$ cat src/rtl/apb_req_arbiter.sv
// -----------------------------------------------------------------------------
// apb_req_arbiter
//
// Purpose:
//   Shares one APB master command port between NREQ local requesters using
//   round-robin arbitration. One request is accepted at a time. The selected
//   command is driven to the master. Completion is detected by watching the
//   APB bus. A timeout aborts transfers whose slave never asserts PREADY.
//
// Ports:
//   PCLK, PRESET       clock; asynchronous active-high reset
//   req                per-requester request level, held until gnt
//   req_write          per-requester direction (1 = write, 0 = read)
//   req_addr/req_wdata packed per-requester address / write data
//   gnt                one-hot pulse: request accepted and captured
//   done               one-hot pulse: transfer finished
//   err                valid with done; 1 = aborted by timeout
//   rdata              read data, valid with done on a read
//   M_CMD              command to the master (00 NOP, 01 read, 10 write)
//   M_SADDR/M_WDATA    address / write data to the master
//   M_PSEL/M_PENABLE/M_PREADY/M_PRDATA  observed APB bus signals
// -----------------------------------------------------------------------------
module apb_req_arbiter #(
    parameter int NREQ    = 4,
    parameter int AW      = 32,
    parameter int DW      = 32,
    parameter int TIMEOUT = 16
) (
    input  logic              PCLK,
    input  logic              PRESET,
    input  logic [NREQ-1:0]   req,
    input  logic [NREQ-1:0]   req_write,
    input  logic [NREQ*AW-1:0] req_addr,
    input  logic [NREQ*DW-1:0] req_wdata,
    output logic [NREQ-1:0]   gnt,
    output logic [NREQ-1:0]   done,
    output logic              err,
    output logic [DW-1:0]     rdata,
    output logic [1:0]        M_CMD,
    output logic [AW-1:0]     M_SADDR,
    output logic [DW-1:0]     M_WDATA,
    input  logic              M_PSEL,
    input  logic              M_PENABLE,
    input  logic              M_PREADY,
    input  logic [DW-1:0]     M_PRDATA
);

    localparam int PW = $clog2(NREQ);
    localparam int CW = $clog2(TIMEOUT);

    localparam logic [1:0] CMD_NOP = 2'b00;
    localparam logic [1:0] CMD_RD  = 2'b01;
    localparam logic [1:0] CMD_WR  = 2'b10;

    typedef enum logic [1:0] {
        ST_IDLE,
        ST_BUSY,
        ST_GAP
    } state_t;

    state_t          r_state;
    logic [PW-1:0]   r_last;
    logic [CW-1:0]   r_cnt;
    logic [NREQ-1:0] r_gnt;
    logic [NREQ-1:0] r_done;
    logic            r_err;
    logic [DW-1:0]   r_rdata;
    logic [1:0]      r_cmd;
    logic [AW-1:0]   r_saddr;
    logic [DW-1:0]   r_wdata;

    logic            w_any;
    logic            w_found;
    logic [PW-1:0]   w_win;
    logic [PW:0]     w_sum;
    logic [PW-1:0]   w_cand;
    logic            w_complete;

    // Round-robin search: first set req bit after the last winner, with wrap.
    always_comb begin
        // NOTE: every variable gets a default first so no path leaves it
        // unassigned, which would otherwise infer a latch.
        w_any   = |req;
        w_found = 1'b0;
        w_win   = '0;
        w_sum   = '0;
        w_cand  = '0;
        for (int k = 1; k <= NREQ; k++) begin
            w_sum = {1'b0, r_last} + (PW+1)'(k);
            if (w_sum >= (PW+1)'(NREQ)) begin
                w_sum = w_sum - (PW+1)'(NREQ);
            end
            w_cand = w_sum[PW-1:0];
            if (!w_found && req[w_cand]) begin
                w_found = 1'b1;
                w_win   = w_cand;
            end
        end
    end

    // A completed APB access: ACCESS phase with the slave ready.
    assign w_complete = M_PSEL & M_PENABLE & M_PREADY;

    always_ff @(posedge PCLK or posedge PRESET) begin
        if (PRESET) begin
            r_state <= ST_IDLE;
            r_last  <= PW'(NREQ - 1);
            r_cnt   <= '0;
            r_gnt   <= '0;
            r_done  <= '0;
            r_err   <= 1'b0;
            r_rdata <= '0;
            r_cmd   <= CMD_NOP;
            r_saddr <= '0;
            r_wdata <= '0;
        end else begin
            // NOTE: sequential state uses non-blocking assignments so every
            // register samples pre-edge values, independent of statement order.
            r_gnt  <= '0;
            r_done <= '0;
            r_err  <= 1'b0;
            case (r_state)
                ST_IDLE: begin
                    if (w_any) begin
                        r_gnt[w_win] <= 1'b1;
                        r_last       <= w_win;
                        r_saddr      <= req_addr[w_win*AW +: AW];
                        r_wdata      <= req_wdata[w_win*DW +: DW];
                        r_cmd        <= req_write[w_win] ? CMD_WR : CMD_RD;
                        r_cnt        <= '0;
                        r_state      <= ST_BUSY;
                    end
                end
                ST_BUSY: begin
                    // Completion is checked first so it wins over a
                    // coincident timeout.
                    if (w_complete) begin
                        r_done[r_last] <= 1'b1;
                        if (r_cmd == CMD_RD) begin
                            r_rdata <= M_PRDATA;
                        end
                        r_cmd   <= CMD_NOP;
                        r_state <= ST_GAP;
                    end else if (r_cnt == CW'(TIMEOUT - 1)) begin
                        r_done[r_last] <= 1'b1;
                        r_err          <= 1'b1;
                        r_cmd          <= CMD_NOP;
                        r_state        <= ST_GAP;
                    end else begin
                        r_cnt <= r_cnt + CW'(1);
                    end
                end
                ST_GAP: begin
                    // One NOP cycle lets the master return to idle.
                    r_state <= ST_IDLE;
                end
                default: begin
                    r_state <= ST_IDLE;
                end
            endcase
        end
    end

    assign gnt     = r_gnt;
    assign done    = r_done;
    assign err     = r_err;
    assign rdata   = r_rdata;
    assign M_CMD   = r_cmd;
    assign M_SADDR = r_saddr;
    assign M_WDATA = r_wdata;

endmodule

$ cat config.mk
export PLATFORM = asap7
export DESIGN_NAME = apb_req_arbiter
export DESIGN_NICKNAME = d
export VERILOG_FILES = /design/src/rtl/apb_req_arbiter.sv
export SDC_FILE = /design/constraint.sdc
export NUM_CORES = 1
export LEC_CHECK = 0
export BUFFER_PORTS_ARGS = -buffer_cell BUFx2_ASAP7_75t_R
export CAP_MARGIN = 20
export CORE_AREA = 0.8 0.8 16.2 16.4
export CORNER = BC
export DETAILED_ROUTE_END_ITERATION = 8
export DIE_AREA = 0 0 17 17.2
export GPL_TIMING_DRIVEN = 0
export HOLD_SLACK_MARGIN = 3.0
export PLACE_DENSITY = 0.8
export SLEW_MARGIN = 25
export SYNTH_ARGS = -nofsm -noshare
export SYNTH_HDL_FRONTEND = slang
export SYNTH_SLANG_ARGS = --single-unit
$ cat constraint.sdc
# times in ps, capacitances in fF
create_clock -name PCLK -period 430 [get_ports PCLK]
set_clock_uncertainty 5 [all_clocks]
set_input_delay 43 -clock PCLK [delete_from_list [all_inputs] [get_ports PCLK]]
set_output_delay 43 -clock PCLK [all_outputs]
set_load 1 [all_outputs]
======== Word-level counts from Yosys, hierarchy flattened ========
Index checks and enable logic that the tools add are counted.
operators by class
  multiplexer cells ....................... 46
  shift operators ......................... 2
  reductions and logical operators ........ 16
  magnitude comparators ................... 12
  eq/ne operators ......................... 7
  $mul .................................... 0
  bitwise logic cells ..................... 2
  divide/modulo/power cells ............... 0
  add/subtract/negate cells ............... 9
operators by type and width
  cell                   count
  $shiftx A128 B8 Y32    2
  $mux W4                8
  $mux W2                15
  $lt A2 B3 Y1 const B   6
  $mux W1                13
  $ge A3 B3 Y1 const B   4
  $bmux W1 S2            5
  $pmux W2 S2            2
  $pmux W4 S2            1
  $sub A2 B1 Y2 const B  4
  $add A2 B2 Y3 const B  2
  $ne A2 B2 Y1 const B   3
  $reduce_and A3 Y1      2
  $logic_and A1 B1 Y1    5
  $add A4 B1 Y4 const B  1
  $demux W1 S2           2
  $eq A2 B1 Y1 const B   2
  $eq A4 B4 Y1 const B   1
  $ge A2 B1 Y1 const B   2
  $reduce_and A2 Y1      2
  $reduce_and A4 Y1      1
  $reduce_or A4 Y1       1
  $add A2 B1 Y3 const B  1
  $add A2 B3 Y3 const B  1
  other kinds (5)        8
word-level totals
  input bits .............................. 301
  logic and storage cells ................. 104
  latch bits .............................. 0
  ROM bits ................................ 0
  RAM bits ................................ 0
  register bits after elaboration ......... 115
  memories kept ........................... 0

======== Logic depth before layout (Yosys ltp) ========
Gate-level depths: netlist of the first run.
  depth in word-level cells ............... 21
  depth in mapped cells ................... 8
  gate-level depth less buffers ........... 5

======== Worst setup path after synthesis of the first run ========
No wires, ideal clock.
  path type ............................... register to register
  start point ............................. register r_last[0]
  end point ............................... register r_saddr[17] (netlist: M_SADDR[17])
  path buffers ............................ 3
  setup time .............................. 14.7 ps
  setup slack ............................. 218.6 ps
  clock period less this slack ............ 211.4 ps
  data arrival time ....................... 191.7 ps
  stages on the path, launching flop included .. 9
  path through ............................ DFFASRHQNx1 BUFx6f AND2x4 AOI211x1 OA21x2 BUFx4f BUFx3 AND3x1 OA31x2
on the way
  longest elaborated chain between the ends .. 16
ends and longest elaborated chain
  element                                        RTL line  text
  from (decl)                                    62        logic [PW-1:0] r_last;
  from (signal assigned)                         107       r_last <= PW'(NREQ - 1);
  from (signal assigned)                         126       r_last <= w_win;
  $add A2 B1 Y3                                  89        w_sum = {1'b0, r_last} + (PW+1)'(k);
  $ge A3 B3 Y1 or $sub A2 B1 Y2 (tied branches)  90, 91
  $mux W2                                        90        if (w_sum >= (PW+1)'(NREQ)) begin
  $bmux W1 S2                                    94        if (!w_found && req[w_cand]) begin
  $mux W1 (not written as such)                  94
  $mux W1                                        94
  $logic_not A1 Y1                               94
  $logic_and A1 B1 Y1                            94
  $mux W1                                        94
  $logic_not A1 Y1                               94
  $logic_and A1 B1 Y1                            94
  $mux W1                                        94
  $logic_not A1 Y1                               94
  $logic_and A1 B1 Y1                            94
  $mux W2 *                                      94
  $shiftx A128 B8 Y32 *                          127       r_saddr <= req_addr[w_win*AW +: AW];
  to (signal assigned)                           127
  to (decl)                                      69        logic [AW-1:0] r_saddr;
Mark *: on every way between the ends. The rest lies on a longest branch, timed or not. The select of a mux whose other input is x is not followed.
A chain may end at the register's enable or synchronous reset.

======== Worst setup path in the final report of the first run ========
  start point ............................. register r_last[0]
  end point ............................... register r_saddr[14] (netlist: M_SADDR[14])
Same word-level chain as after synthesis.

==> results of run 1 <==
[metal layers]
metal	up-vias	part of all wire (%)	global-route usage, %	routed length [um]
M1	4030	-	-	-
M3	1102	47	31.3	1780
M5	4	7.1	6.16	267
M7	-	0	0	0
M2	5688	30	31.6	1110
M6	2	0.080	0	3
M4	293	16	6.31	598
[power groups by stage]
| stage | registers (W) | clock network, W | logic [W] |
|---|---|---|---|
| floorplan | 0.000815 | 0 | 0.00117 |
| global placement | 0.000830 | 0 | 0.00155 |
| finish | 0.000822 | 0.000464 | 0.00179 |
| global route | 0.000831 | 0.000479 | 0.00186 |
| CTS | 0.000819 | 0.000466 | 0.00177 |
| detailed placement | 0.000825 | 0 | 0.00157 |
[layout make-up]
class	instances	area share (%)
clock buffer	18	2.05
timing repair buffer	602	26.4
inverter	119	3.11
sequential	115	25.9
tie	115	2.99
multi-input combinational	463	32.5
buffer	66	3.69
tap	114	1.98
clock inverter	14	1.36
[through the flow]
stage          instance area (sq um)  utilization (%)  total power [W]
2_1_floorplan                    115                -          0.00198
3_3_place_gp                     148             62.3          0.00238
3_5_place_dp                     148             62.6          0.00239
4_1_cts                          168             71.0          0.00306
5_1_grt                          168             71.0          0.00317
6_report                         168             71.0          0.00308
[synthesized netlist by cell type (all sizes together) (4+ instances only)]
| cell | instances | area share (%) |
|---|---|---|
| INV | 119 | 4.7 |
| OA21 | 39 | 3.6 |
| OA211 | 4 | 0.43 |
| NAND2 | 101 | 8.1 |
| AOI21 | 4 | 0.43 |
| BUF | 66 | 5.7 |
| NOR2 | 7 | 0.56 |
| DFFASRHQN | 115 | 40 |
| OR3 | 6 | 0.49 |
| AO221 | 65 | 8.6 |
| OA31 | 65 | 13 |
| AND2 | 8 | 0.74 |
| AO21 | 10 | 0.80 |
| AND3 | 139 | 11 |
| AOI211 | 4 | 0.64 |
[worst min-delay path, cell delays in order]
cell and delay, ps:
BUFx2 10, BUFx2 12, BUFx2 13, INVx3 26
[how the worst max path moves through the flow]
| stage | slack, ps | from | endpoint |
|---|---|---|---|
| floorplan | 81 | PRESET | r_last[0]$_DFFE_PP1P_ |
| global placement | -19 | PRESET | r_last[0]$_DFFE_PP1P_ |
| detailed placement | 191 | req[2] | M_SADDR[20]$_DFFE_PP0P_ |
| CTS | 180 | r_last[0]$_DFFE_PP1P_ | M_SADDR[24]$_DFFE_PP0P_ |
| global route | 168 | r_last[0]$_DFFE_PP1P_ | M_SADDR[14]$_DFFE_PP0P_ |
| finish | 176 | r_last[0]$_DFFE_PP1P_ | M_SADDR[14]$_DFFE_PP0P_ |
[registers in the layout (all words and copies together) (netlist names)]
register and flops:
r_state 2, M_SADDR 32, r_last 2, M_WDATA 32, done 4, r_cnt 4
M_CMD 2, gnt 4, err 1, rdata 32
[cell families after synthesis]
| family | Yosys count | share of synthesized area [%] |
|---|---|---|
| AND/OR/NAND/NOR | 267 | 21.6 |
| AO/OA/AOI/OAI | 196 | 28.2 |
| buffers and inverters | 185 | 10.4 |
| flip-flops | 115 | 39.7 |
| other | 1 | 0.0399 |
[timing repair]
action / CTS / global route
setup endpoints to repair: 0 / 0
hold buffers: 194 / 1
endpoints found under the hold margin: 130 / 1
==> flow_summary.toml, run 1 <==
[run_status]
status = "complete, no violations"

[finish]
mostFrequentLayoutCell = "BUFx2"
seqCellArea_sq_um = 43.6
syn_to_final_growth_pct = 53.3
layout.cells.non_filler = 1626
diodes = 0
drive_above_1_share_pct = 54.4
fillers = 1142
multi_input_area_sq_um = 54.7
final_net_count = 1800
mostFrequentLayoutCells = "BUFx2, AND3x1, INVx1"

[global_routing]
grtUsageTotal_pct = 15.3
grt_pass1_wl_um = 5620
grt_max_degree = 46
grt_pass1_vias = 10918
grt-ovfl-total = 0

[cts]
cts_made_buffers = 17
cts_setup_buffers = 0
clk_pin_slew_worst_paths_ps = 15
cts_tree = "built"
cts_max_level = 4
cts_buffer_depth = 2
cts.sinks = 115
cts-resized-gates = 0
cts_root_buf = "BUFx4"
clk_latency_ps = 63

[power]
power.density_nw_per_um2 = 18300
p_int_w = 0.00191
pwr-share-clk_pct = 15.1
vdd_drop_max_v = 0.00729
power_frac_seq_pct = 26.7
p_sw_w = 0.00117
sw_frac_of_total_pct = 37.9
comb_power_share_pct = 58.2
leakage_nw = 84.6

[synth]
synthCells = 764
avgSynthCellArea_sq_um = 0.144
synthArstFlopShare_pct = 100
synth_seq_cells = 115
yosys_warnings = 1
synth.yosys.seq_area_share_pct = 39.7
syn-cell-area_sq_um = 110
ys.flop_type = "DFFASRHQNx1"
ys_types = 31

[timing]
setup_violations = 0
relSlewSlack_pct = 68.6
fmax_mhz = 3930
rsz0062_at_grt = "no"
finalCritPeriodShare_pct = 59.2
layout_setup_ws_ps = 176
drv_slew = 0
holdWs_ps = 10.8
max_slew.worst_pin.slew_ps = 101
min_period_ps = 254
finalSetupTns_ps = 0
hold_viol = 0

[floorplan]
core-area_sq_um = 237
fp.dieW_um = 17
rows = 57
die_h_um = 17.2
start_util_pct = 46.3
io_pins = 408
dieArea_sq_um = 292

[critical_path]
crit_family = "simple AND/OR/NAND/NOR gates"
crit_top_cell = "BUFx12f"
reg2reg_slack_ps = 176
rr_startpoint = "r_last[0]$_DFFE_PP1P_"
path_class = "register to register"
ff2ff_path_depth = 9
crit_buf_inv = 4
start_kind = "register"
cp.arrival_ps = 297
cp_max_fo = 10
cp_cell_sequence = "BUFx6f, AND2x4, OR3x2, NAND2x2, BUFx12f, BUFx12f, AND3x1, OA31x2, BUFx2"
critical_path.max_stage_delay_ps = 43
crit_slowest_cell = "DFFASRHQNx1"
critPathCaptureType = "register"
critPathRequiredTime_ps = 473
path_depth = 9
r2r_end = "M_SADDR[14]$_DFFE_PP0P_"

[routing]
final_antenna_net_count = 0
wl_um = 3770
vias_per_cell = 6.84
drt_iter0_drc = 299
dr_total_vias = 11119
firstDrtPassIters = 4
drt-wirelength-per-cell_um = 2.32
drc_errors = 0

[placed_design]
routabilityCongestion = 0.593
port_buffers = 405
place_hpwl_um = 2740
dp_cells = 1399
dpl_worst_slack_ps = 191

[flow_run]
cap_violations = 0

[worst_hold_path]
hold_path_class = "input pin to async pin"
No activity file was read; power rests on OpenSTA's default activity.
==> run 2: changes to the inputs <==
clock period = 236 ps   (was 430 ps; I/O delays follow)
==> flow_summary.toml, run 2 (synthesized netlist as in run 1, its figures left out) <==
[critical_path]
critPathRequiredTime_ps = 279
cp.arrival_ps = 285
cp_max_fo = 10
path_class = "register to register"
critPathCaptureType = "register"
start_kind = "register"

[routing]
wl_um = 5540
firstDrtPassIters = 4
wl_m2_um = 1330
dr_total_vias = 14775
vias_per_cell = 7.19
wl_m4_um = 889
drt-wirelength-per-cell_um = 2.70
m3_length_um = 2750
final_antenna_net_count = 0
drt_iter0_drc = 462
drc_errors = 0

[finish]
finish.utilization_pct = 84.3
mostFrequentLayoutCells = "BUFx2, AND3x1, INVx1"
drive_above_1_share_pct = 64.4
fillers = 733
final_net_count = 2228
syn_to_final_growth_pct = 82.0
diodes = 0
mostFrequentLayoutCell = "BUFx2"

[timing]
fmax_mhz = 4120
relSlewSlack_pct = 59.6
holdWs_ps = 1.98
finalSetupTns_ps = -29.5
min_period_ps = 242
drv_slew = 0
max_slew.worst_pin.slew_ps = 129
setup_violations = 20
layout_setup_ws_ps = -6.44
hold_viol = 0
finalCritPeriodShare_pct = 103
rsz0062_at_grt = "yes"

[flow_run]
cap_violations = 0

[cts]
cts_max_level = 4
cts_root_buf = "BUFx4"
cts_made_buffers = 17
cts_tree = "built"
cts_buffer_depth = 2
clk_pin_slew_worst_paths_ps = 14
clk_latency_ps = 63
cts.sinks = 115

[worst_hold_path]
hold_path_class = "input pin to register"

[global_routing]
grtUsageTotal_pct = 16.1
grt_pass1_vias = 11447
grt_max_degree = 47
grt_pass1_wl_um = 5890
grt-ovfl-total = 0

[run_status]
violations = "negative setup slack"
status = "finished, violations left"

[floorplan]
die_h_um = 17.2
start_util_pct = 46.3
rows = 57
core-area_sq_um = 237
fp.dieW_um = 17
dieArea_sq_um = 292
io_pins = 408

[placed_design]
place_hpwl_um = 2780
routabilityCongestion = 0.630
port_buffers = 405

[power]
power.density_nw_per_um2 = 29500
vdd_drop_max_v = 0.0103
leakage_nw = 105
total_power_w = 0.00589
==> run 2: worst paths after layout <==
kind / startpoint / end / slack [ps] / cells past startpoint
worst max-delay path: r_last[0]$_DFFE_PP1P_ / M_WDATA[15]$_DFFE_PP0P_ / -6 / 7
worst min-delay path: req_addr[126] / M_SADDR[30]$_DFFE_PP0P_ / 2 / 4
worst max register to register: r_last[0]$_DFFE_PP1P_ / M_WDATA[15]$_DFFE_PP0P_ / -6 / 7
worst min register to register: r_cnt[3]$_DFFE_PP0P_ / r_cnt[3]$_DFFE_PP0P_ / 48 / 2
max in group asynchronous: PRESET / rdata[10]$_DFFE_PP0P_ / 149 / 6
min in group asynchronous: PRESET / M_SADDR[15]$_DFFE_PP0P_ / 16 / 6
==> run 2: timing repair <==
item                       4_1_cts  5_1_grt
gates cloned                     1        2
pin swaps                        1       26
setup buffers                    0        5
setup endpoints to repair        6       79
hold buffers                   288      328
resized for setup                0       12
hold endpoints to repair       136       64
==> run 2: final cells by class <==
cell class              count  area [sq um]  area share, %
clock buffers              18          3.60           1.80
well taps                 114          3.32           1.66
clock inverters            14          2.07           1.04
flip-flops and latches    115          43.6           21.8
repair buffers           1030          75.8           37.9
multi-input cells         464          54.8           27.4
plain buffers              65          6.33           3.17
inverters                 119          5.23           2.62
tie cells                 115          5.03           2.52
==> run 2: power breakdown <==
group          internal (W)  leakage [nW]  switching [W]
combinational       0.00183          86.4        0.00165
clock              0.000474          4.57       0.000405
sequential          0.00124          13.8       0.000295
==> run 2: stage by stage <==
step | std cells | worst slack [ps] | area [sq um]
floorplan | 878 | 24.6 | 115
global placement | 1397 | -20.1 | 148
detailed placement | 1399 | 2.81 | 148
CTS | 1720 | 0.0588 | 175
global route | 2054 | -8.84 | 200
finish | 2054 | -6.44 | 200
==> run 2: critical path: stages, from the launching register on <==
cell and delay, ps:
DFFASRHQNx1 43, BUFx6f 18, AND2x4 16, OR3x2 33, NAND2x2 23, BUFx2 30, AND3x1 27, OA31x2 27
==> run 2: per-layer routing <==
layer	track usage, %	vias to the layer above
M1	-	4887
M2	32.8	7302
M3	32.2	2039
M4	6.78	539
M5	7.79	6
M6	0	2
M7	0	-
==> run 3: changes to the inputs <==
CORE_AREA = 1.2 1.2 16.6 16.8   (was 0.8 0.8 16.2 16.4)
DIE_AREA = 0 0 17.8 18   (was 0 0 17 17.2)
==> flow_summary.toml, run 3 (synthesized netlist as in run 1, its figures left out) <==
[run_status]
status = "finished, violations left"
violations = "negative setup slack"

[routing]
wl_m2_um = 1340
wl_um = 5910
wl_m4_um = 1010
m3_length_um = 2900
drc_errors = 0
drt_iter0_drc = 430
vias_per_cell = 7.31
drt-wirelength-per-cell_um = 2.86
dr_total_vias = 15105
firstDrtPassIters = 4
final_antenna_net_count = 0

[critical_path]
start_kind = "register"
crit_top_cell = "BUFx2"
path_class = "register to register"
cp_cell_sequence = "BUFx2, INVx1, OR5x1, BUFx2, BUFx2, NAND2x1, OA21x2, BUFx2"
crit_slowest_cell = "DFFASRHQNx1"
crit_family = "buffers and inverters"
critical_path.max_stage_delay_ps = 39
critPathRequiredTime_ps = 280
cp_max_fo = 10
crit_buf_inv = 5
critPathCaptureType = "register"
cp.arrival_ps = 284

[placed_design]
place_hpwl_um = 2920
port_buffers = 405
routabilityCongestion = 0.595

[timing]
finalSetupTns_ps = -68.6
relSlewSlack_pct = 65.1
max_slew.worst_pin.slew_ps = 112
hold_viol = 0
rsz0062_at_grt = "yes"
holdWs_ps = 2.78
finalCritPeriodShare_pct = 102
layout_setup_ws_ps = -4.52
setup_violations = 34
min_period_ps = 241
fmax_mhz = 4160
drv_slew = 0

[floorplan]
dieArea_sq_um = 320
rows = 57
fp.dieW_um = 17.8
io_pins = 408
start_util_pct = 46.5
core-area_sq_um = 236
die_h_um = 18

[global_routing]
grt_pass1_vias = 11350
grtUsageTotal_pct = 15.4
grt-ovfl-total = 0
grt_pass1_wl_um = 6180
grt_max_degree = 45

[power]
leakage_nw = 106
power.density_nw_per_um2 = 29700
vdd_drop_max_v = 0.0111

[finish]
seqCellArea_sq_um = 43.6
finish.utilization_pct = 85.1
fillers = 732
drive_above_1_share_pct = 64.7
diodes = 0
syn_to_final_growth_pct = 83.1
mostFrequentLayoutCell = "BUFx2"
mostFrequentLayoutCells = "BUFx2, AND3x1, INVx1"
final_net_count = 2241
multi_input_area_sq_um = 54.9

[cts]
clk_latency_ps = 65
cts_root_buf = "BUFx4"
cts_buffer_depth = 2
cts_made_buffers = 17
cts.sinks = 115
cts_tree = "built"
cts_max_level = 4
clk_pin_slew_worst_paths_ps = 14

[flow_run]
cap_violations = 0

[worst_hold_path]
hold_path_class = "input pin to register"
## run 3: cell count changes in the layout (fill, tap and decap cells not counted), sizes merged
cell,delta
BUF,+15
CKINVDC,-1
INV,-1
## run 3: routing by layer
metal,vias to the layer above,GRT usage (%),share of wire [%]
M1,4913,-,-
M2,7366,30.1,23
M3,2249,31.4,49
M4,563,6.86,17
M5,10,7.51,11
M6,4,0,0.085
M7,-,0,0.085
## run 3: through the flow
| step | setup WS (ps) | total power, W | instance area [sq um] | cells |
|---|---|---|---|---|
| after floorplan | 24.6 | 0.00360 | 115 | 878 |
| after global placement | -7.87 | 0.00434 | 148 | 1397 |
| after detailed placement | 3.73 | 0.00437 | 148 | 1399 |
| after CTS | 0.618 | 0.00544 | 175 | 1719 |
| after global routing | -7.20 | 0.00606 | 201 | 2067 |
| final | -4.52 | 0.00597 | 201 | 2067 |
## run 3: final timing paths
kind,from,end,slack [ps],cells past startpoint
setup / recovery,r_state[1]$_DFFE_PP0P_,rdata[16]$_DFFE_PP0P_,-5,8
hold / removal,req_wdata[112],M_WDATA[16]$_DFFE_PP0P_,3,4
setup reg to reg,r_state[1]$_DFFE_PP0P_,rdata[16]$_DFFE_PP0P_,-5,8
hold reg to reg,r_cnt[3]$_DFFE_PP0P_,r_cnt[3]$_DFFE_PP0P_,48,2
max in group asynchronous,PRESET,r_last[1]$_DFFE_PP1P_,155,6
min in group asynchronous,PRESET,M_SADDR[15]$_DFFE_PP0P_,13,6
## run 3: area by class of cell
cell class	count	share of cell area (%)
tie cells	115	2.50
clock buffers	20	2.00
inverters	119	2.61
clock inverters	12	0.769
plain buffers	65	3.24
multi-input cells	464	27.3
flip-flops and latches	115	21.7
repair buffers	1043	38.2
well taps	114	1.65
## run 3: where the power goes
group          switching [W]  internal [W]
Sequential          0.000295       0.00124
Clock               0.000388      0.000511
Combinational        0.00169       0.00185
Total                0.00238       0.00360
## run 3: worst reg2reg max path, delay by kind of cell (launching register included)
| kind | cells | stage delay (ps) |
|---|---|---|
| buffers and inverters | 5 | 113 |
| flip-flops | 1 | 39 |
| AND/OR/NAND/NOR | 2 | 50 |
| AO/OA/AOI/OAI | 1 | 18 |
## run 3: what timing repair did
action,in CTS,in global routing
setup buffers,0,11
hold buffers,288,336
endpoints found under the setup margin,6,86
resized for setup,1,17
hold endpoints to repair,131,66
pin swaps,0,12
gates cloned,0,2
